===== src/rtl/bmp_cap_pkg.sv =====
// Shared types and error codes for the BMP frame-capture sequencer.
package bmp_cap_pkg;

  typedef enum logic [2:0] {
    IDLE,
    SKIP,
    CAPTURE,
    CHECK,
    DONE
  } cap_state_e;

  localparam logic [1:0] ERR_OK    = 2'b00;
  localparam logic [1:0] ERR_WIDTH = 2'b01;
  localparam logic [1:0] ERR_LINES = 2'b10;
  localparam logic [1:0] ERR_ABORT = 2'b11;

endpackage


===== src/rtl/sync_edge_det.sv =====
// Registered edge detector: one flop of history, combinational rise/fall strobes.
module sync_edge_det (
  input  logic clk,
  input  logic rst_n,
  input  logic sig_i,
  output logic rise_o,
  output logic fall_o
);

  logic sig_q;

  // NOTE: non-blocking assignment so every flop samples pre-edge values.
  always_ff @(posedge clk) begin
    if (!rst_n) sig_q <= 1'b0;
    else        sig_q <= sig_i;
  end

  assign rise_o = sig_i & ~sig_q;
  assign fall_o = ~sig_i & sig_q;

endmodule


===== src/rtl/bmp_capture_ctrl.sv =====
// Frame-capture sequencer: skips N frames, gates one frame into the BMP writer,
// then reports geometry errors against HRES x VRES.
module bmp_capture_ctrl
  import bmp_cap_pkg::*;
#(
  parameter int HRES   = 320,
  parameter int VRES   = 240,
  parameter int SKIP_W = 8
) (
  input  logic                       clk,
  input  logic                       rst_n,
  input  logic                       i_start,
  input  logic                       i_abort,
  input  logic [SKIP_W-1:0]          i_skip,
  input  logic                       i_vsync,
  input  logic                       i_hsync,
  input  logic                       i_de,
  output logic                       o_hdr_wr,
  output logic                       o_cap_en,
  output logic                       o_busy,
  output logic                       o_done,
  output logic [1:0]                 o_err,
  output logic [$clog2(VRES+2)-1:0]  o_line_cnt
);

  localparam int PIX_W  = $clog2(HRES + 2);
  localparam int LINE_W = $clog2(VRES + 2);
  localparam logic [PIX_W-1:0]  HRES_C = PIX_W'(HRES);
  localparam logic [LINE_W-1:0] VRES_C = LINE_W'(VRES);

  cap_state_e         state_q;
  logic [SKIP_W-1:0]  skip_q;
  logic [PIX_W-1:0]   pix_q, pix_d;
  logic [LINE_W-1:0]  line_q, line_d;
  logic [1:0]         err_q;
  logic               hdr_q, cap_q, busy_q, done_q;
  logic               vs_rise, vs_fall, de_rise, de_fall;

  sync_edge_det u_vs_edge (
    .clk    (clk),
    .rst_n  (rst_n),
    .sig_i  (i_vsync),
    .rise_o (vs_rise),
    .fall_o (vs_fall)
  );

  sync_edge_det u_de_edge (
    .clk    (clk),
    .rst_n  (rst_n),
    .sig_i  (i_de),
    .rise_o (de_rise),
    .fall_o (de_fall)
  );

  // hsync is observed only; lines are delimited by de falling edges.
  logic unused_inputs;
  assign unused_inputs = ^{i_hsync, vs_fall, de_rise};

  // Saturating pixel/line counters; a pinned all-ones value never equals HRES/VRES.
  // NOTE: defaults first in always_comb so no latch is inferred.
  always_comb begin
    pix_d  = pix_q;
    line_d = line_q;
    if (state_q == IDLE && i_start) begin
      pix_d  = '0;
      line_d = '0;
    end else if (state_q == CAPTURE && !i_abort) begin
      if (de_fall) begin
        pix_d = '0;
        if (!(&line_q)) line_d = line_q + LINE_W'(1);
      end else if (i_de && cap_q && !(&pix_q)) begin
        pix_d = pix_q + PIX_W'(1);
      end
    end
  end

  always_ff @(posedge clk) begin
    if (!rst_n) begin
      state_q <= IDLE;
      skip_q  <= '0;
      pix_q   <= '0;
      line_q  <= '0;
      err_q   <= ERR_OK;
      hdr_q   <= 1'b0;
      cap_q   <= 1'b0;
      busy_q  <= 1'b0;
      done_q  <= 1'b0;
    end else begin
      pix_q  <= pix_d;
      line_q <= line_d;
      hdr_q  <= 1'b0;
      done_q <= 1'b0;
      if (i_abort && state_q inside {SKIP, CAPTURE, CHECK}) begin
        state_q <= DONE;
        cap_q   <= 1'b0;
        err_q   <= ERR_ABORT;
        done_q  <= 1'b1;
      end else begin
        unique case (state_q)
          IDLE: begin
            if (i_start) begin
              state_q <= SKIP;
              skip_q  <= i_skip;
              err_q   <= ERR_OK;
              busy_q  <= 1'b1;
            end
          end
          SKIP: begin
            if (vs_rise) begin
              if (skip_q == '0) begin
                state_q <= CAPTURE;
                hdr_q   <= 1'b1;
                cap_q   <= 1'b1;
              end else begin
                skip_q <= skip_q - SKIP_W'(1);
              end
            end
          end
          CAPTURE: begin
            // A line ending on the closing vsync edge is still width-checked here.
            if (de_fall && pix_q != HRES_C && err_q == ERR_OK) err_q <= ERR_WIDTH;
            if (vs_rise) begin
              state_q <= CHECK;
              cap_q   <= 1'b0;
            end
          end
          CHECK: begin
            if (line_q != VRES_C && err_q == ERR_OK) err_q <= ERR_LINES;
            state_q <= DONE;
            done_q  <= 1'b1;
          end
          DONE: begin
            busy_q  <= 1'b0;
            state_q <= IDLE;
          end
          default: state_q <= IDLE;
        endcase
      end
    end
  end

  assign o_hdr_wr   = hdr_q;
  assign o_cap_en   = cap_q;
  assign o_busy     = busy_q;
  assign o_done     = done_q;
  assign o_err      = err_q;
  assign o_line_cnt = line_q;

endmodule


===== config.mk =====
export PLATFORM = asap7
export DESIGN_NAME = bmp_capture_ctrl
export DESIGN_NICKNAME = d
export VERILOG_FILES = /design/src/rtl/bmp_cap_pkg.sv /design/src/rtl/sync_edge_det.sv /design/src/rtl/bmp_capture_ctrl.sv
export SDC_FILE = /design/constraint.sdc
export NUM_CORES = 1
export LEC_CHECK = 0
export ABC_CLOCK_PERIOD_IN_PS = 300
export BUFFER_PORTS_ARGS = -buffer_cell BUFx2_ASAP7_75t_R
export CAP_MARGIN = 40
export CORE_MARGIN = 0.75
export CORE_UTILIZATION = 48
export CORNER = TC
export CTS_CLUSTER_SIZE = 28
export DETAILED_ROUTE_END_ITERATION = 12
export HOLD_SLACK_MARGIN = 5.0
export PLACE_DENSITY = 0.72
export SYNTH_ARGS = -nofsm -noshare
export SYNTH_HDL_FRONTEND = slang
export SYNTH_HIERARCHICAL = 1
export SYNTH_MINIMUM_KEEP_SIZE = 0
export SYNTH_SLANG_ARGS = --single-unit

===== constraint.sdc =====
# times in ps, capacitances in fF
create_clock -name clk -period 300 [get_ports clk]
set_input_delay 15 -clock clk [delete_from_list [all_inputs] [get_ports clk]]
set_output_delay 15 -clock clk [all_outputs]
set_load 2 [all_outputs]

===== asap7_excerpts/config.mk =====
# From asap7/config.mk (excerpt)
# A value set with ?= is a default, which the design's own settings replace.
export DONT_USE_CELLS          = *x1p*_ASAP7* *xp*_ASAP7*
export DONT_USE_CELLS          += SDF* ICG*
export IO_PLACER_H             ?= M4
export IO_PLACER_V             ?= M5
export MIN_ROUTING_LAYER       ?= M2
export MIN_CLK_ROUTING_LAYER   ?= M4
export MAX_ROUTING_LAYER       ?= M7

===== asap7_excerpts/tech.lef =====
# From asap7/lef/asap7_tech_1x_201209.lef (excerpt)
LAYER M2
  TYPE ROUTING ;
  DIRECTION HORIZONTAL ;
  WIDTH 0.018 ;
  PITCH 0.045 0.036 ;
END M2
LAYER M3
  TYPE ROUTING ;
  DIRECTION VERTICAL ;
  PITCH 0.036 ;
  WIDTH 0.018 ;
END M3
LAYER M4
  TYPE ROUTING ;
  DIRECTION HORIZONTAL ;
  PITCH 0.048 ;
  WIDTH 0.024 ;
END M4
LAYER M5
  TYPE ROUTING ;
  DIRECTION VERTICAL ;
  PITCH 0.048 ;
  WIDTH 0.024 ;
END M5
LAYER M6
  TYPE ROUTING ;
  DIRECTION HORIZONTAL ;
  PITCH 0.064 ;
  WIDTH 0.032 ;
END M6
LAYER M7
  TYPE ROUTING ;
  DIRECTION VERTICAL ;
  PITCH 0.064 ;
  WIDTH 0.032 ;
  TYPE ROUTING ;
  DIRECTION VERTICAL ;
END M7
# From asap7/lef/asap7sc7p5t_28_R_1x_220121a.lef (excerpt)
SITE asap7sc7p5t
  CLASS CORE ;
  SIZE 0.054 BY 0.270 ;
END asap7sc7p5t

===== asap7_excerpts/setRC.tcl =====
# From asap7/setRC.tcl (excerpt)
# kohm/um and fF/um, for estimates until the routed wires are extracted.
set_layer_rc -layer M2 -resistance 4.62311E-02 -capacitance 1.84542E-01
set_layer_rc -layer M3 -resistance 3.63251E-02 -capacitance 1.53955E-01
set_layer_rc -layer M4 -resistance 2.03083E-02 -capacitance 1.89434E-01
set_layer_rc -layer M5 -resistance 1.93005E-02 -capacitance 1.71593E-01
set_layer_rc -layer M6 -resistance 1.18619E-02 -capacitance 1.76146E-01
set_layer_rc -layer M7 -resistance 1.25311E-02 -capacitance 1.47030E-01
set_wire_rc -signal -resistance 3.23151E-02 -capacitance 1.73323E-01
set_wire_rc -clock -resistance 5.13971E-02 -capacitance 1.44549E-01

===== asap7_excerpts/cells.lib =====
/* Excerpt of the cell library that the flow read, with its values unchanged. It holds, for a
   selection of cell families, the type with the most total area after synthesis of the first run.
   It also covers part of the worst setup path after synthesis of the first run. Delay tables are
   given for some arcs of that path, cut to the rows and columns near its slews and loads. Units and
   nominal conditions, the same in each file, are given once. Everything else is left out. */
/* asap7/lib/NLDM/asap7sc7p5t_INVBUF_RVT_TT_nldm_220122.lib.gz */
library (asap7sc7p5t_INVBUF_RVT_TT_nldm_211120) {
  delay_model : table_lookup;
  capacitive_load_unit (1,ff);
  leakage_power_unit : "1pW";
  time_unit : "1ps";
  voltage_unit : "1V";
  input_threshold_pct_fall : 50;
  input_threshold_pct_rise : 50;
  nom_temperature : 25;
  nom_voltage : 0.7;
  output_threshold_pct_fall : 50;
  output_threshold_pct_rise : 50;
  slew_lower_threshold_pct_fall : 10;
  slew_lower_threshold_pct_rise : 10;
  slew_upper_threshold_pct_fall : 90;
  slew_upper_threshold_pct_rise : 90;
  operating_conditions (PVT_0P7V_25C) {
    process : 1;
    temperature : 25;
    voltage : 0.7;
  }
  lu_table_template (delay_template_7x7_x1) {
    variable_1 : input_net_transition;
    variable_2 : total_output_net_capacitance;
  }
  cell (BUFx6f_ASAP7_75t_R) {
    area : 0.1458;
    pin (Y) {
      direction : output;
      function : "A";
      max_capacitance : 184.32;
      timing () {
        related_pin : "A";
        timing_sense : positive_unate;
        timing_type : combinational;
        cell_fall (delay_template_7x7_x1) {
          index_1 ("5, 10, 20, 40");
          index_2 ("2.88, 5.76, 11.52");
          values ( \
            "15.8558, 18.1043, 21.8641", \
            "17.6858, 19.9362, 23.7036", \
            "21.2604, 23.4789, 27.2467", \
            "27.2737, 29.6023, 33.501" \
          );
        }
      }
    }
    pin (A) {
      direction : input;
      capacitance : 1.20287;
    }
  }
}
/* asap7/lib/NLDM/asap7sc7p5t_OA_RVT_TT_nldm_211120.lib.gz */
library (asap7sc7p5t_OA_RVT_TT_nldm_211120) {
  lu_table_template (delay_template_7x7_x1) {
    variable_1 : input_net_transition;
    variable_2 : total_output_net_capacitance;
  }
  cell (OA211x2_ASAP7_75t_R) {
    area : 0.11664;
    pin (Y) {
      direction : output;
      function : "(A1 * B * C) + (A2 * B * C)";
      max_capacitance : 92.16;
      timing () {
        related_pin : "A1";
        timing_sense : positive_unate;
        timing_type : combinational;
        cell_fall (delay_template_7x7_x1) {
          index_1 ("5, 10, 20");
          index_2 ("1.44, 2.88, 5.76");
          values ( \
            "31.6938, 35.6554, 42.0302", \
            "32.9037, 36.8356, 43.1907", \
            "35.2463, 39.199, 45.577" \
          );
        }
      }
    }
    pin (A1) {
      direction : input;
      capacitance : 0.488092;
    }
    pin (A2) {
      direction : input;
      capacitance : 0.516908;
    }
    pin (B) {
      direction : input;
      capacitance : 0.393812;
    }
    pin (C) {
      direction : input;
      capacitance : 0.404454;
    }
  }
  cell (OA21x2_ASAP7_75t_R) {
    area : 0.10206;
    leakage_power () {
      value : 177.822;
    }
    pin (Y) {
      direction : output;
      function : "(A1 * B) + (A2 * B)";
      max_capacitance : 92.16;
    }
    pin (A1) {
      direction : input;
      capacitance : 0.554684;
    }
    pin (A2) {
      direction : input;
      capacitance : 0.584891;
    }
    pin (B) {
      direction : input;
      capacitance : 0.572654;
    }
  }
}
/* asap7/lib/NLDM/asap7sc7p5t_SEQ_RVT_TT_nldm_220123.lib */
library (asap7sc7p5t_SEQ_RVT_TT_nldm_220123) {
  cell (DFFHQNx1_ASAP7_75t_R) {
    area : 0.2916;
    leakage_power () {
      value : 229.737;
    }
    pin (QN) {
      direction : output;
      function : "IQN";
      max_capacitance : 46.08;
    }
    pin (CLK) {
      direction : input;
      capacitance : 0.474736;
    }
    pin (D) {
      direction : input;
      capacitance : 0.558822;
    }
    ff (IQN,IQNN) {
      clocked_on : "CLK";
      next_state : "!D";
    }
  }
}
/* asap7/lib/NLDM/asap7sc7p5t_SIMPLE_RVT_TT_nldm_211120.lib.gz */
library (asap7sc7p5t_SIMPLE_RVT_TT_nldm_211120) {
  lu_table_template (delay_template_7x7_x1) {
    variable_1 : input_net_transition;
    variable_2 : total_output_net_capacitance;
  }
  cell (AND3x1_ASAP7_75t_R) {
    area : 0.08748;
    leakage_power () {
      value : 100.76;
    }
    pin (Y) {
      direction : output;
      function : "(A * B * C)";
      max_capacitance : 46.08;
    }
    pin (A) {
      direction : input;
      capacitance : 0.589755;
    }
    pin (B) {
      direction : input;
      capacitance : 0.553015;
    }
    pin (C) {
      direction : input;
      capacitance : 0.55229;
    }
  }
  cell (NOR2x2_ASAP7_75t_R) {
    area : 0.1458;
    pin (Y) {
      direction : output;
      function : "(!A * !B)";
      max_capacitance : 92.16;
      timing () {
        related_pin : "B";
        timing_sense : negative_unate;
        timing_type : combinational;
        cell_rise (delay_template_7x7_x1) {
          index_1 ("5, 10, 20, 40");
          index_2 ("2.88, 5.76, 11.52");
          values ( \
            "11.2507, 17.0118, 28.2723", \
            "12.8734, 18.6496, 29.9308", \
            "16.01, 21.7877, 33.1574", \
            "20.4957, 27.949, 39.6375" \
          );
        }
      }
    }
    pin (A) {
      direction : input;
      capacitance : 1.93079;
    }
    pin (B) {
      direction : input;
      capacitance : 2.05083;
    }
  }
  cell (OR2x2_ASAP7_75t_R) {
    area : 0.08748;
    pin (Y) {
      direction : output;
      function : "(A) + (B)";
      max_capacitance : 92.16;
      timing () {
        related_pin : "B";
        timing_sense : positive_unate;
        timing_type : combinational;
        cell_fall (delay_template_7x7_x1) {
          index_1 ("20, 40, 80");
          index_2 ("1.44, 2.88");
          values ( \
            "27.3217, 30.7461", \
            "33.2661, 36.7419", \
            "41.655, 45.286" \
          );
        }
      }
    }
    pin (A) {
      direction : input;
      capacitance : 0.506717;
    }
    pin (B) {
      direction : input;
      capacitance : 0.520764;
    }
  }
}

# ---- Yosys cells after proc, flatten, opt, wreduce, memory -nomap -nowiden
# Cells that the tools add are included.
dict set report word_totals {
  ramBits 0
  regBits 36
  rom_bits 0
  wordCells 99
  output_inout_bits 14
  latchBits 0
  n_memories 0
}
dict set report op_classes {
  n_mux 26
  n_eq_ne 17
  div_mod_pow 0
  bitwise_logic 9
  shift 0
  add_sub_neg 3
  n_reduce_logical 32
  n_mul 0
  n_lt_le_gt_ge 0
}
# operator count
set ops {}
lappend ops {{8-bit 2-to-1 mux} 3}
lappend ops {{9-bit 2-to-1 mux} 2}
lappend ops {{8-bit one-hot mux with 2 select lines} 1}
lappend ops {{4-bit AND reduction} 4}
lappend ops {{3-bit 2-to-1 mux} 5}
lappend ops {{3-bit by 1-bit inequality test with 1-bit output, second input constant} 5}
lappend ops {{3-bit one-hot mux with 4 select lines} 1}
lappend ops {{9-bit by 1-bit adder with 9-bit output, second input constant} 1}
lappend ops {{9-bit inequality test, second input constant} 1}
lappend ops {{9-bit AND reduction} 1}
lappend ops {{8-bit by 1-bit adder with 8-bit output, second input constant} 1}
lappend ops {{1-bit logical AND} 8}
lappend ops {{8-bit zero test} 1}
lappend ops {{2-bit 2-to-1 mux} 4}
lappend ops {{8-bit inequality test, second input constant} 1}
lappend ops {{8-bit AND reduction} 1}
lappend ops {{2-bit nonzero test} 4}
lappend ops {{8-bit by 1-bit subtractor with 8-bit output, second input constant} 1}
lappend ops {{1-bit 2-to-1 mux} 7}
lappend ops {{1-bit NOT} 7}
lappend ops {{3-bit by 2-bit equality test with 1-bit output, second input constant} 2}
lappend ops {{2-bit by 1-bit inequality test with 1-bit output, second input constant} 3}
lappend ops {{2-bit one-hot mux with 3 select lines} 1}
lappend ops {{3-bit AND reduction} 2}
lappend ops {{15 further kinds} 20}

# ---- Longest topological paths before layout
# Gate-level depths: netlist of the first run.
dict set report logic_depth {
  word_depth 7
  mapped_depth 7
  ltp_nobuf 5
}

# ---- By module
# The synthesis of the first run kept the hierarchy.
# module area_each_um2 instances cells_per_inst
set modules_own_cells {}
lappend modules_own_cells {bmp_capture_ctrl 30.370 1 254}
lappend modules_own_cells {sync_edge_det 0.671 2 4}

# ---- Least setup slack after synthesis of the first run
# Ideal clock, no wire load.
dict set report synth_path {
  kind {register to register}
  startpoint {register pix_q[0]}
  endpoint {register pix_q[7]}
  setup_time_ps 17.6
  path_stages_with_launch 8
  t_arrival_ps 260.8
  path_slack_ps 21.5
  cell_sequence {DFFHQNx1 BUFx6f OR5x1 OR2x2 OA211x2 BUFx6f NOR2x2 OA22x2}
}
dict set report synth_via {
  elab_chain_len 5
}
# item line_no
set synth_rtl {}
lappend synth_rtl {{start: declaration} bmp_capture_ctrl.sv:33} ;# logic [PIX_W-1:0] pix_q, pix_d;
lappend synth_rtl {{start signal: assignment} bmp_capture_ctrl.sv:89} ;# pix_q <= pix_d;
lappend synth_rtl {{branches (longest 5 deep; another with 9-bit by 1-bit adder with 9-bit output)} n/a}
# Several ways; the timed one is not identified. The select of a mux whose other input is x is not followed.
# A chain may end at the register's enable or synchronous reset.

# ---- Final worst setup path of the first run
dict set report layout_path {
  startpoint {register state_q[0]}
  endpoint {register err_q[0] (netlist: o_err[0])}
}
dict set report layout_via {
  elab_chain_len 5
}
# item line_no
set layout_rtl {}
lappend layout_rtl {{start: declaration} bmp_capture_ctrl.sv:31} ;# cap_state_e state_q;
lappend layout_rtl {{start signal: assignment} bmp_capture_ctrl.sv:79} ;# state_q <= IDLE;
lappend layout_rtl {{start signal: assignment} bmp_capture_ctrl.sv:94} ;# state_q <= DONE;
lappend layout_rtl {{start signal: assignment} bmp_capture_ctrl.sv:102} ;# state_q <= SKIP;
lappend layout_rtl {{3-bit by 1-bit equality test with 1-bit output / 3-bit by 2-bit equality test with 1-bit output (equally long branches)} {bmp_capture_ctrl.sv:93, bmp_capture_ctrl.sv:99}}
lappend layout_rtl {{3-bit nonzero test} bmp_capture_ctrl.sv:93} ;# if (i_abort && state_q inside {SKIP, CAPTURE, CHECK}) begin
lappend layout_rtl {{1-bit logical AND} bmp_capture_ctrl.sv:93}
lappend layout_rtl {{3-bit by 1-bit inequality test with 1-bit output (no source line), or another cell as far along} n/a}
lappend layout_rtl {{4-bit AND reduction (no source line)} n/a}
lappend layout_rtl {{end signal: assignment} bmp_capture_ctrl.sv:96} ;# err_q <= ERR_ABORT;
lappend layout_rtl {{end signal: assignment} bmp_capture_ctrl.sv:104} ;# err_q <= ERR_OK;
lappend layout_rtl {{end signal: assignment} bmp_capture_ctrl.sv:121} ;# if (de_fall && pix_q != HRES_C && err_q == ERR_OK) err_q <= ERR_WIDTH;
lappend layout_rtl {{end: declaration} bmp_capture_ctrl.sv:35} ;# logic [1:0] err_q;
# Parallel ways exist; a longest one is shown, timed or not.

# ---- Cells and area after synthesis of the first run, for the excerpt's cell types
# lib_cell count total_area_um2
set synth_cells_by_type {}
lappend synth_cells_by_type {DFFHQNx1 36 10.498}
lappend synth_cells_by_type {OA21x2 19 1.939}
lappend synth_cells_by_type {AND3x1 22 1.925}
lappend synth_cells_by_type {OA211x2 11 1.283}
lappend synth_cells_by_type {BUFx6f 2 0.292}
lappend synth_cells_by_type {OR2x2 3 0.262}
lappend synth_cells_by_type {NOR2x2 1 0.146}
lappend synth_cells_by_type {{types not in the excerpt (25)} 168 15.367}
lappend synth_cells_by_type {total 262 31.712}

# ---- Slew, load and delay along the worst setup path after synthesis of the first run
# Ideal clock, no wire load.
dict set report synth_launch {
  kind {register to register}
  launch_clock_arrival_ps 0.0
}
# lib_cell pins edge_in_out input_transition_ps load_fF arc_delay_ps out_arrival_ps
set synth_arcs {}
lappend synth_arcs {DFFHQNx1 {CLK to QN} {rise to fall} 0.0 1.20 47.2 47.2}
lappend synth_arcs {BUFx6f {A to Y} {fall to fall} 22.9 6.48 24.8 72.0}
lappend synth_arcs {OR5x1 {E to Y} {fall to fall} 12.3 2.69 57.8 129.8}
lappend synth_arcs {OR2x2 {B to Y} {fall to fall} 30.3 2.03 31.8 161.7}
lappend synth_arcs {OA211x2 {A1 to Y} {fall to fall} 13.6 1.75 34.6 196.2}
lappend synth_arcs {BUFx6f {A to Y} {fall to fall} 16.7 8.11 23.8 220.1}
lappend synth_arcs {NOR2x2 {B to Y} {fall to rise} 14.0 3.28 14.9 235.0}
lappend synth_arcs {OA22x2 {A1 to Y} {rise to rise} 23.9 0.56 25.8 260.8}
dict set report synth_path_end {
  t_arrival_ps 260.8
  required_ps 282.4
  path_slack_ps 21.5
}

==> reports/qor.yml, run 1 <==
rsz0062_at_grt: "false"
cts.sinks: 36
relSlewSlack_pct: 65.8
path_class: "reg -> reg"
end_kind: "flop"
p_leak_nw: 33.4
skew_ps: 4.92
synth_fp_nets: 275
power_density_nw_per_um2: 16400
first_global_vias: 2114
clock_path_buffers: 2
finalSetupViolations: 0
cts_made_buffers: 5
cts_tree: "done"
cts_resized: 0
gp_congestion: 0.562
grt_pass1_wl_um: 912
max_freq_mhz: 3530
routed_wl_um: 542
finalSetupTns_ps: 0
detailed_place_hpwl_um: 408
clk_pin_slew_ps: 34
drc: 0
cp-start-kind: "flop"
fillers: 348
internal_power_mw: 0.363
drive_gt1_share_pct: 41.2
mostFrequentLayoutCells: "BUFx2 (44), INVx1 (36), DFFHQNx1 (36)"
cap_violations: 0
syn_area_sq_um: 31.5
netSwitchingFraction_pct: 39.2
crit_required_ps: 350
drtIter0Drc: 86
grt_use_total_pct: 7.80
ant_nets: 0
power_frac_comb_pct: 52.3
netlist_instances: 260
finalCritPeriodShare_pct: 94.5
final_cells: 364
clock_latency_ps: 52
maxSlewViolCount: 0
switching_power_mw: 0.234
drt-pass1-iter-count: 3
worst_slack_ps: 16.4
antenna_cells: 0
worst_slew_pin_slew_ps: 110
post-place-ws_ps: 23.0
post-route-min-period_ps: 284
outcome: "completed"
pwr-share-clk_pct: 13.2
finalCoreUtilization_pct: 57.9
nets: 320
die-height_um: 9.60
wl_per_cell_um: 1.49
core_sq_um: 63.0
grt_start_max_net_pins: 16
seq_power_share_pct: 34.5
hold_violations: 0
io_pins: 29
ys_warn_count: 34
syn_to_final_growth_pct: 15.9
start_util_pct: 50.0
die_x_um: 9.60
cts-root-buf: "BUFx2"
final_common_cell: "BUFx2"
dp.cells: 344
critPathArrivalTime_ps: 334
htreeDepth: 2
io_buffers: 27
grt_overflow: 0
die_area_sq_um: 92.1
hold_class: "in -> reg"
synth.avg_cell_area_sq_um: 0.121
vias: 2299
peakVddDrop_mv: 4.09
multi_input_area_sq_um: 18.3
critPathMaxFanout: 10
fin_hold_ws_ps: 9.02
vias_per_cell: 6.32
rows: 29
seqCellArea_sq_um: 10.5
-- per-layer routing --
layer	vias up	track usage, %	wire length [um]
M1	985	-	-
M2	1193	19.6	238
M3	97	14.1	244
M4	24	2.24	41
M5	0	2.29	19
M6	0	0	0
M7	-	0	0
-- flip-flops by register name, summed over array words and instances (netlist names), 2 cells and up --
signal      count
o_err           2
o_line_cnt      8
pix_q           9
skip_q          8
state_q         3
-- metrics by stage --
step | cell area (sq um) | power [mW]
2_1_floorplan | 31.5 | 0.480
3_3_place_gp | 34.9 | 0.521
3_5_place_dp | 34.9 | 0.522
4_1_cts | 36.5 | 0.598
5_1_grt | 36.5 | 0.622
6_report | 36.5 | 0.597
-- critical path, cell delays in order, from the launching register on --
cell and delay [ps]:
DFFHQNx1 89, INVx1 36, BUFx3 33, AO21x1 25, OA221x2 41, AO21x1 22, OA211x2 34
-- power by group through the flow --
stage	sequential [mW]	clock (mW)	combinational, mW
floorplan	0.204	0	0.276
global placement	0.213	0	0.308
detailed placement	0.213	0	0.309
CTS	0.206	0.0799	0.312
global route	0.208	0.0844	0.330
finish	0.206	0.0786	0.313
-- repair_timing --
item                                   4_1_cts  5_1_grt
setup buffers                                0        0
hold buffers                                12        0
endpoints found under the hold margin       11        0
-- final timing paths --
kind	from	end	slack [ps]	cells past startpoint
worst min register to register	skip_q[6]$_SDFFE_PN0P_	skip_q[6]$_SDFFE_PN0P_	71	2
worst max register to register	state_q[0]$_SDFFE_PP0P_	o_err[0]$_SDFFE_PN0P_	16	6
worst min-delay path	i_abort	state_q[2]$_SDFFE_PN0P_	9	3
worst max-delay path	state_q[0]$_SDFFE_PP0P_	o_err[0]$_SDFFE_PN0P_	16	6
-- cell type report --
cell class | instances | share of cell area (%)
Clock inverter | 1 | 0.200
Inverter | 36 | 4.31
Tap cell | 58 | 4.63
Multi-Input combinational cell | 176 | 50.0
Clock buffer | 7 | 1.64
Sequential cell | 36 | 28.8
Timing Repair Buffer | 50 | 10.4
(Power assumes the default switching activity.)
==> inputs of run 2 (changes only) <==
Settings changed: ABC_AREA set to 1, CORE_ASPECT_RATIO set to 0.8.
==> run 2 against run 1 <==
  * Clock skew is 0.29 ps lower
  * Register-to-register slack worse by 4 ps
  * Sequential share of layout area down 3.7 points
  * Die area increased by 15%
  * Cell count rose by 14%
  * Total power rose by 14%
  * Critical path type unchanged
  * Critical endpoint is now skip_q[0]$_SDFFE_PN0P_
  * Largest cell class unchanged
==> reports/qor.yml, run 2 <==
outcome: "completed"  # unchanged
netSwitchingFraction_pct: 46.5  # was 39.2%
core_sq_um: 73.9  # was 63.0 sq um
largest_reg_flops: 9  # unchanged
cts.sinks: 36  # unchanged
reg2reg_slack_ps: 12  # was 16 ps
cts_made_buffers: 5  # unchanged
drtIter0Drc: 24  # was 86
cp_slowest_stage_delay_ps: 91  # was 89 ps
wl_m3_um: 263  # was 244 um
cp_num_buf_inv: 1  # was 2
p_leak_nw: 35.9  # was 33.4 nW
finalCoreUtilization_pct: 56.8  # was 57.9%
wl_per_cell_um: 1.43  # was 1.49 um
mostFrequentLayoutCells: "BUFx2 (46), INVx1 (45), NAND2x1 (42)"  # was BUFx2 (44), INVx1 (36), DFFHQNx1 (36)
cp-start-kind: "flop"  # unchanged
ys_warn_count: 34  # unchanged
rsz0062_at_grt: "false"  # unchanged
rows: 28  # was 29
vias_per_cell: 5.98  # was 6.32
finalSetupViolations: 0  # unchanged
crit_chain: "NAND2x1, NAND3x1, NAND2x2, NOR2x2, NAND2x2, OAI21x1, BUFx2, AOI21x1"  # was INVx1, BUFx3, AO21x1, OA221x2, AO21x1, OA211x2
netlist_instances: 309  # was 260
power_frac_comb_pct: 57.2  # was 52.3%
dp.cells: 394  # was 344
pwr-share-clk_pct: 11.3  # was 13.2%
start_util_pct: 49.9  # was 50.0%
synth_fp_nets: 324  # was 275
crit_family: "simple AND/OR/NAND/NOR gates"  # was compound AO/OA/AOI/OAI gates
drc: 0  # unchanged
skew_ps: 4.63  # was 4.92 ps
path_class: "reg -> reg"  # unchanged
die_x_um: 11.3  # was 9.60 um
final_common_cell: "BUFx2"  # unchanged
grt_pass1_wl_mm: 1.01  # was 912 um
end_kind: "flop"  # unchanged
power_density_nw_per_um2: 16200  # was 16400 nW/um^2
die-height_um: 9.34  # was 9.60 um
critPathArrivalTime_ps: 327  # was 334 ps
drive_gt1_share_pct: 32.6  # was 41.2%
detailed_place_hpwl_um: 485  # was 408 um
gp_congestion: 0.573  # was 0.562
drt-pass1-iter-count: 3  # unchanged
m2_length_um: 284  # was 238 um
internal_power_mw: 0.363  # about the same
top_register: "pix_q"  # unchanged
seq_power_share_pct: 31.5  # was 34.5%
hold_class: "in -> reg"  # unchanged
multi_input_area_sq_um: 23.1  # was 18.3 sq um
vias: 2481  # was 2299
grt_start_max_net_pins: 13  # was 16
clock_latency_ps: 52  # about the same
first_global_vias: 2407  # was 2114
switching_power_mw: 0.316  # was 0.234 mW
crit_slowest_cell: "DFFHQNx1"  # unchanged
routed_wl_um: 592  # was 542 um
finalSetupTns_ps: 0  # unchanged
cap_violations: 0  # unchanged
cts-root-buf: "BUFx2"  # unchanged
grt_overflow: 0  # unchanged
routed-wl-m4_um: 28  # was 41 um
clock_path_buffers: 2  # unchanged
io_pins: 29  # unchanged
critPathMaxFanout: 7  # was 10
nets: 374  # was 320
crit_required_ps: 339  # was 350 ps
clk_pin_slew_ps: 33  # was 34 ps
seqCellArea_sq_um: 10.5  # unchanged
max_freq_mhz: 3470  # was 3530 MHz
relSlewSlack_pct: 71.4  # was 65.8%
final_cells: 415  # was 364
synth.avg_cell_area_sq_um: 0.119  # was 0.121 sq um
grt_use_total_pct: 7.43  # was 7.80%
syn_area_sq_um: 36.9  # was 31.5 sq um
htreeDepth: 2  # unchanged
post-route-min-period_ps: 288  # was 284 ps
maxSlewViolCount: 0  # unchanged
hold_violations: 0  # unchanged
crit_path_frequent_cell: "NAND2x2"  # was AO21x1
peakVddDrop_mv: 5.49  # was 4.09 mV
fillers: 440  # was 348
io_buffers: 27  # unchanged
post-cts-setup-buffer-count: 0  # unchanged
syn_to_final_growth_pct: 13.8  # was 15.9%
highest_layer: "M5"  # unchanged
ant_nets: 0  # unchanged
die_area_sq_um: 106  # was 92.1 sq um
finalCritPeriodShare_pct: 96.0  # was 94.5%
worst_slew_pin_slew_ps: 91.6  # was 110 ps
cts_tree: "done"  # unchanged
antenna_cells: 0  # unchanged
[run 2: final cells by class]
cell class / instances / area share, %
tap: 56 / 3.89
clock buffer: 7 / 1.42
timing repair buffer: 48 / 8.58
multi-input combinational: 215 / 55.0
sequential: 36 / 25.0
inverter: 53 / 6.08
[run 2: metrics by stage]
step | instance area [sq um] | power [mW] | hold WS, ps | setup WS (ps)
6_report | 42.0 | 0.678 | 12.1 | 12.1
5_1_grt | 42.0 | 0.704 | 9.81 | 1.56
4_1_cts | 42.0 | 0.680 | 10.4 | 13.0
3_5_place_dp | 40.3 | 0.604 | 41.2 | 16.5
3_3_place_gp | 40.3 | 0.600 | 41.2 | 18.7
2_1_floorplan | 36.9 | 0.566 | 19.7 | 35.4
[run 2: what timing repair did]
item,in CTS,in global routing
gates resized for setup,0,0
endpoints found under the setup margin,0,0
hold endpoints to repair,12,0
hold buffers,14,0
[run 2: routing by layer]
metal  global-route usage (%)  vias to the layer above
M1                          -                     1072
M2                       18.5                     1316
M6                          0                        0
M5                       2.29                        0
M4                       2.14                       23
M7                          0                        -
M3                       13.4                       70
[run 2: worst register-to-register path: cells and delay by family (launching register included)]
kind            cells  stage delay (ps)
compound gates      2               26
simple gates        5              136
flops               1               91
buf+inv             1               23
[run 2: power groups by stage]
| stage | clock network [mW] | registers [mW] | logic [mW] |
|---|---|---|---|
| floorplan | 0 | 0.213 | 0.353 |
| global placement | 0 | 0.220 | 0.379 |
| detailed placement | 0 | 0.221 | 0.383 |
| CTS | 0.0781 | 0.214 | 0.388 |
| global route | 0.0816 | 0.216 | 0.407 |
| finish | 0.0763 | 0.214 | 0.388 |
[run 2: final timing paths]
path,to,start,cells after the start
worst max-delay path,skip_q[0]$_SDFFE_PN0P_,state_q[1]$_SDFFE_PP0P_,8
worst min-delay path,skip_q[5]$_SDFFE_PN0P_,rst_n,4
worst max register to register,skip_q[0]$_SDFFE_PN0P_,state_q[1]$_SDFFE_PP0P_,8
worst min register to register,o_line_cnt[7]$_SDFFE_PP0P_,o_line_cnt[7]$_SDFFE_PP0P_,1
==> inputs of run 3 (changes only) <==
Settings changed: ABC_CLOCK_PERIOD_IN_PS 300 to 320.
Clock period 300 ps to 320 ps, I/O delays scaled along.
==> run 3 against run 2 <==
  * Clock power increased by 45%
  * Combinational power shrank 5%
  * Cell count is the same
==> reports/qor.yml, run 3 (same netlist as run 2, synthesis figures left out) <==
crit_path_frequent_cell: "AOI21x1"  # was NAND2x2
cts_tree: "done"  # unchanged
hold_violations: 0  # unchanged
finalSetupViolations: 0  # unchanged
grt_use_total_pct: 7.55  # was 7.43%
path_class: "reg -> reg"  # unchanged
antenna_cells: 0  # unchanged
hold_class: "in -> reg"  # unchanged
timing.rr.end: "skip_q[4]$_SDFFE_PN0P_"  # was skip_q[0]$_SDFFE_PN0P_
end_kind: "flop"  # unchanged
timing.critical_path.from: "state_q[0]$_SDFFE_PP0P_"  # was state_q[1]$_SDFFE_PP0P_
reg2reg_slack_ps: 35  # was 12 ps
peakVddDrop_mv: 5.44  # was 5.49 mV
vias_per_cell: 5.98  # about the same
die-height_um: 9.34  # unchanged
clk_pin_slew_ps: 39  # was 33 ps
cap_violations: 0  # unchanged
cp-start-kind: "flop"  # unchanged
finalPower_mw: 0.677  # was 0.678 mW
wl_per_cell_um: 1.44  # was 1.43 um
worstReg2RegStart: "state_q[0]$_SDFFE_PP0P_"  # was state_q[1]$_SDFFE_PP0P_
crit_slowest_cell: "DFFHQNx1"  # unchanged
grt_overflow: 0  # unchanged
clock_latency_ps: 55  # was 52 ps
cp_slowest_stage_delay_ps: 81  # was 91 ps
cp_num_buf_inv: 2  # was 1
core_sq_um: 73.9  # unchanged
worst_slew_pin_slew_ps: 79.4  # was 91.6 ps
rsz0062_at_grt: "false"  # unchanged
vias: 2480  # was 2481
final_common_cell: "BUFx2"  # unchanged
routed_wl_um: 598  # was 592 um
hold_end: "skip_q[5]$_SDFFE_PN0P_"  # unchanged
post-route-min-period_ps: 285  # was 288 ps
dp.cells: 393  # was 394
ant_nets: 0  # unchanged
largest_reg_flops: 9  # unchanged
hold_start: "rst_n"  # unchanged
critPathArrivalTime_ps: 326  # was 327 ps
crit_chain: "INVx2, AND3x2, AOI21x1, NOR2x2, NAND2x2, INVx3, NAND2x1, AOI21x1"  # was NAND2x1, NAND3x1, NAND2x2, NOR2x2, NAND2x2, OAI21x1, BUFx2, AOI21x1
detailed_place_hpwl_um: 483  # was 485 um
cts-root-buf: "BUFx2"  # unchanged
min_path_cells: 4  # unchanged
gp_congestion: 0.572  # was 0.573
drtIter0Drc: 31  # was 24
drive_gt1_share_pct: 32.6  # unchanged
start_util_pct: 49.9  # unchanged
power_density_nw_per_um2: 16000  # was 16200 nW/um^2
grt_pass1_wl_mm: 1.03  # was 1.01 mm
maxSlewViolCount: 0  # unchanged
die_area_sq_um: 106  # unchanged
crit_family: "simple AND/OR/NAND/NOR gates"  # unchanged
drc: 0  # unchanged
nets: 373  # was 374
finalSetupTns_ps: 0  # unchanged
grt_start_max_net_pins: 13  # unchanged
cts_made_buffers: 5  # unchanged
post-cts-setup-buffer-count: 0  # unchanged
max_freq_mhz: 3500  # was 3470 MHz
p_leak_nw: 36.5  # was 35.9 nW
outcome: "completed"  # unchanged
htreeDepth: 2  # unchanged
critPathMaxFanout: 8  # was 7
cts_resized: 0  # unchanged
final_cells: 415  # unchanged
crit_required_ps: 360  # was 339 ps
die_x_um: 11.3  # unchanged
skew_ps: 5.61  # was 4.63 ps
top_register: "pix_q"  # unchanged
relSlewSlack_pct: 75.2  # was 71.4%
cts_hold_buf: 14  # unchanged
finalCoreUtilization_pct: 57.3  # was 56.8%
cts.sinks: 36  # unchanged
drt-pass1-iter-count: 3  # unchanged
io_pins: 29  # unchanged
rows: 28  # unchanged
syn_to_final_growth_pct: 14.9  # was 13.8%
io_buffers: 27  # unchanged
clock_path_buffers: 2  # unchanged
finalCritPeriodShare_pct: 89.2  # was 96.0%
mostFrequentLayoutCells: "BUFx2 (46), INVx1 (45), NAND2x1 (42)"  # unchanged
first_global_vias: 2428  # was 2407
r2r_cells: 8  # unchanged
## run 3: cell count changes in the layout (fill, tap and decap cells not counted)
cell	change
BUFx24	+1
INVx3	+1
BUFx3	-1
BUFx10	+1
BUFx4f	-2
## run 3: worst register-to-register path, stage by stage (launching register included)
cell and delay (ps):
DFFHQNx1 81, INVx2 24, AND3x2 51, AOI21x1 22, NOR2x2 20, NAND2x2 23, INVx3 24, NAND2x1 14
AOI21x1 12
## run 3: worst max-delay path by stage
stage                                       to  slack, ps  cells past startpoint
floorplan           o_line_cnt[6]$_SDFFE_PP0P_         55                      9
global placement    o_line_cnt[6]$_SDFFE_PP0P_         40                      9
detailed placement  o_line_cnt[6]$_SDFFE_PP0P_         39                      9
CTS                     skip_q[4]$_SDFFE_PN0P_         36                      8
global route             pix_q[4]$_SDFFE_PP0P_         24                      8
finish                  skip_q[4]$_SDFFE_PN0P_         35                      8
## run 3: metal layers
layer  global-route usage, %  routed length (um)  share of wire (%)
M6                         0                   0                  0
M5                      1.81                  12                2.0
M3                      13.6                 270                 45
M2                      19.0                 279                 47
M4                      2.34                  35                5.9
M7                         0                   0                  0
## run 3: final cells by class
| cell class | count | area (sq um) |
|---|---|---|
| fillers | 424 | 31.5 |
| multi-input cells | 215 | 23.1 |
| flip-flops and latches | 36 | 10.5 |
| repair buffers | 47 | 3.51 |
| inverters | 53 | 2.55 |
| well taps | 56 | 1.63 |
| clock buffers | 7 | 1.01 |
| clock inverters | 1 | 0.0729 |
## run 3: stage by stage
step | setup WS [ps] | area, sq um | hold slack (ps)
CTS | 35.9 | 42.4 | 7.02
finish | 34.6 | 42.4 | 9.47
global placement | 40.4 | 40.3 | 42.2
detailed placement | 38.9 | 40.3 | 42.3
floorplan | 55.4 | 36.9 | 20.7
global route | 24.3 | 42.4 | 7.26
## run 3: power by group
group	total [mW]	leakage [nW]	internal [mW]	switching, mW
clock network	0.111	1.44	0.0612	0.0499
registers	0.197	7.97	0.175	0.0220
logic	0.369	27.1	0.138	0.231
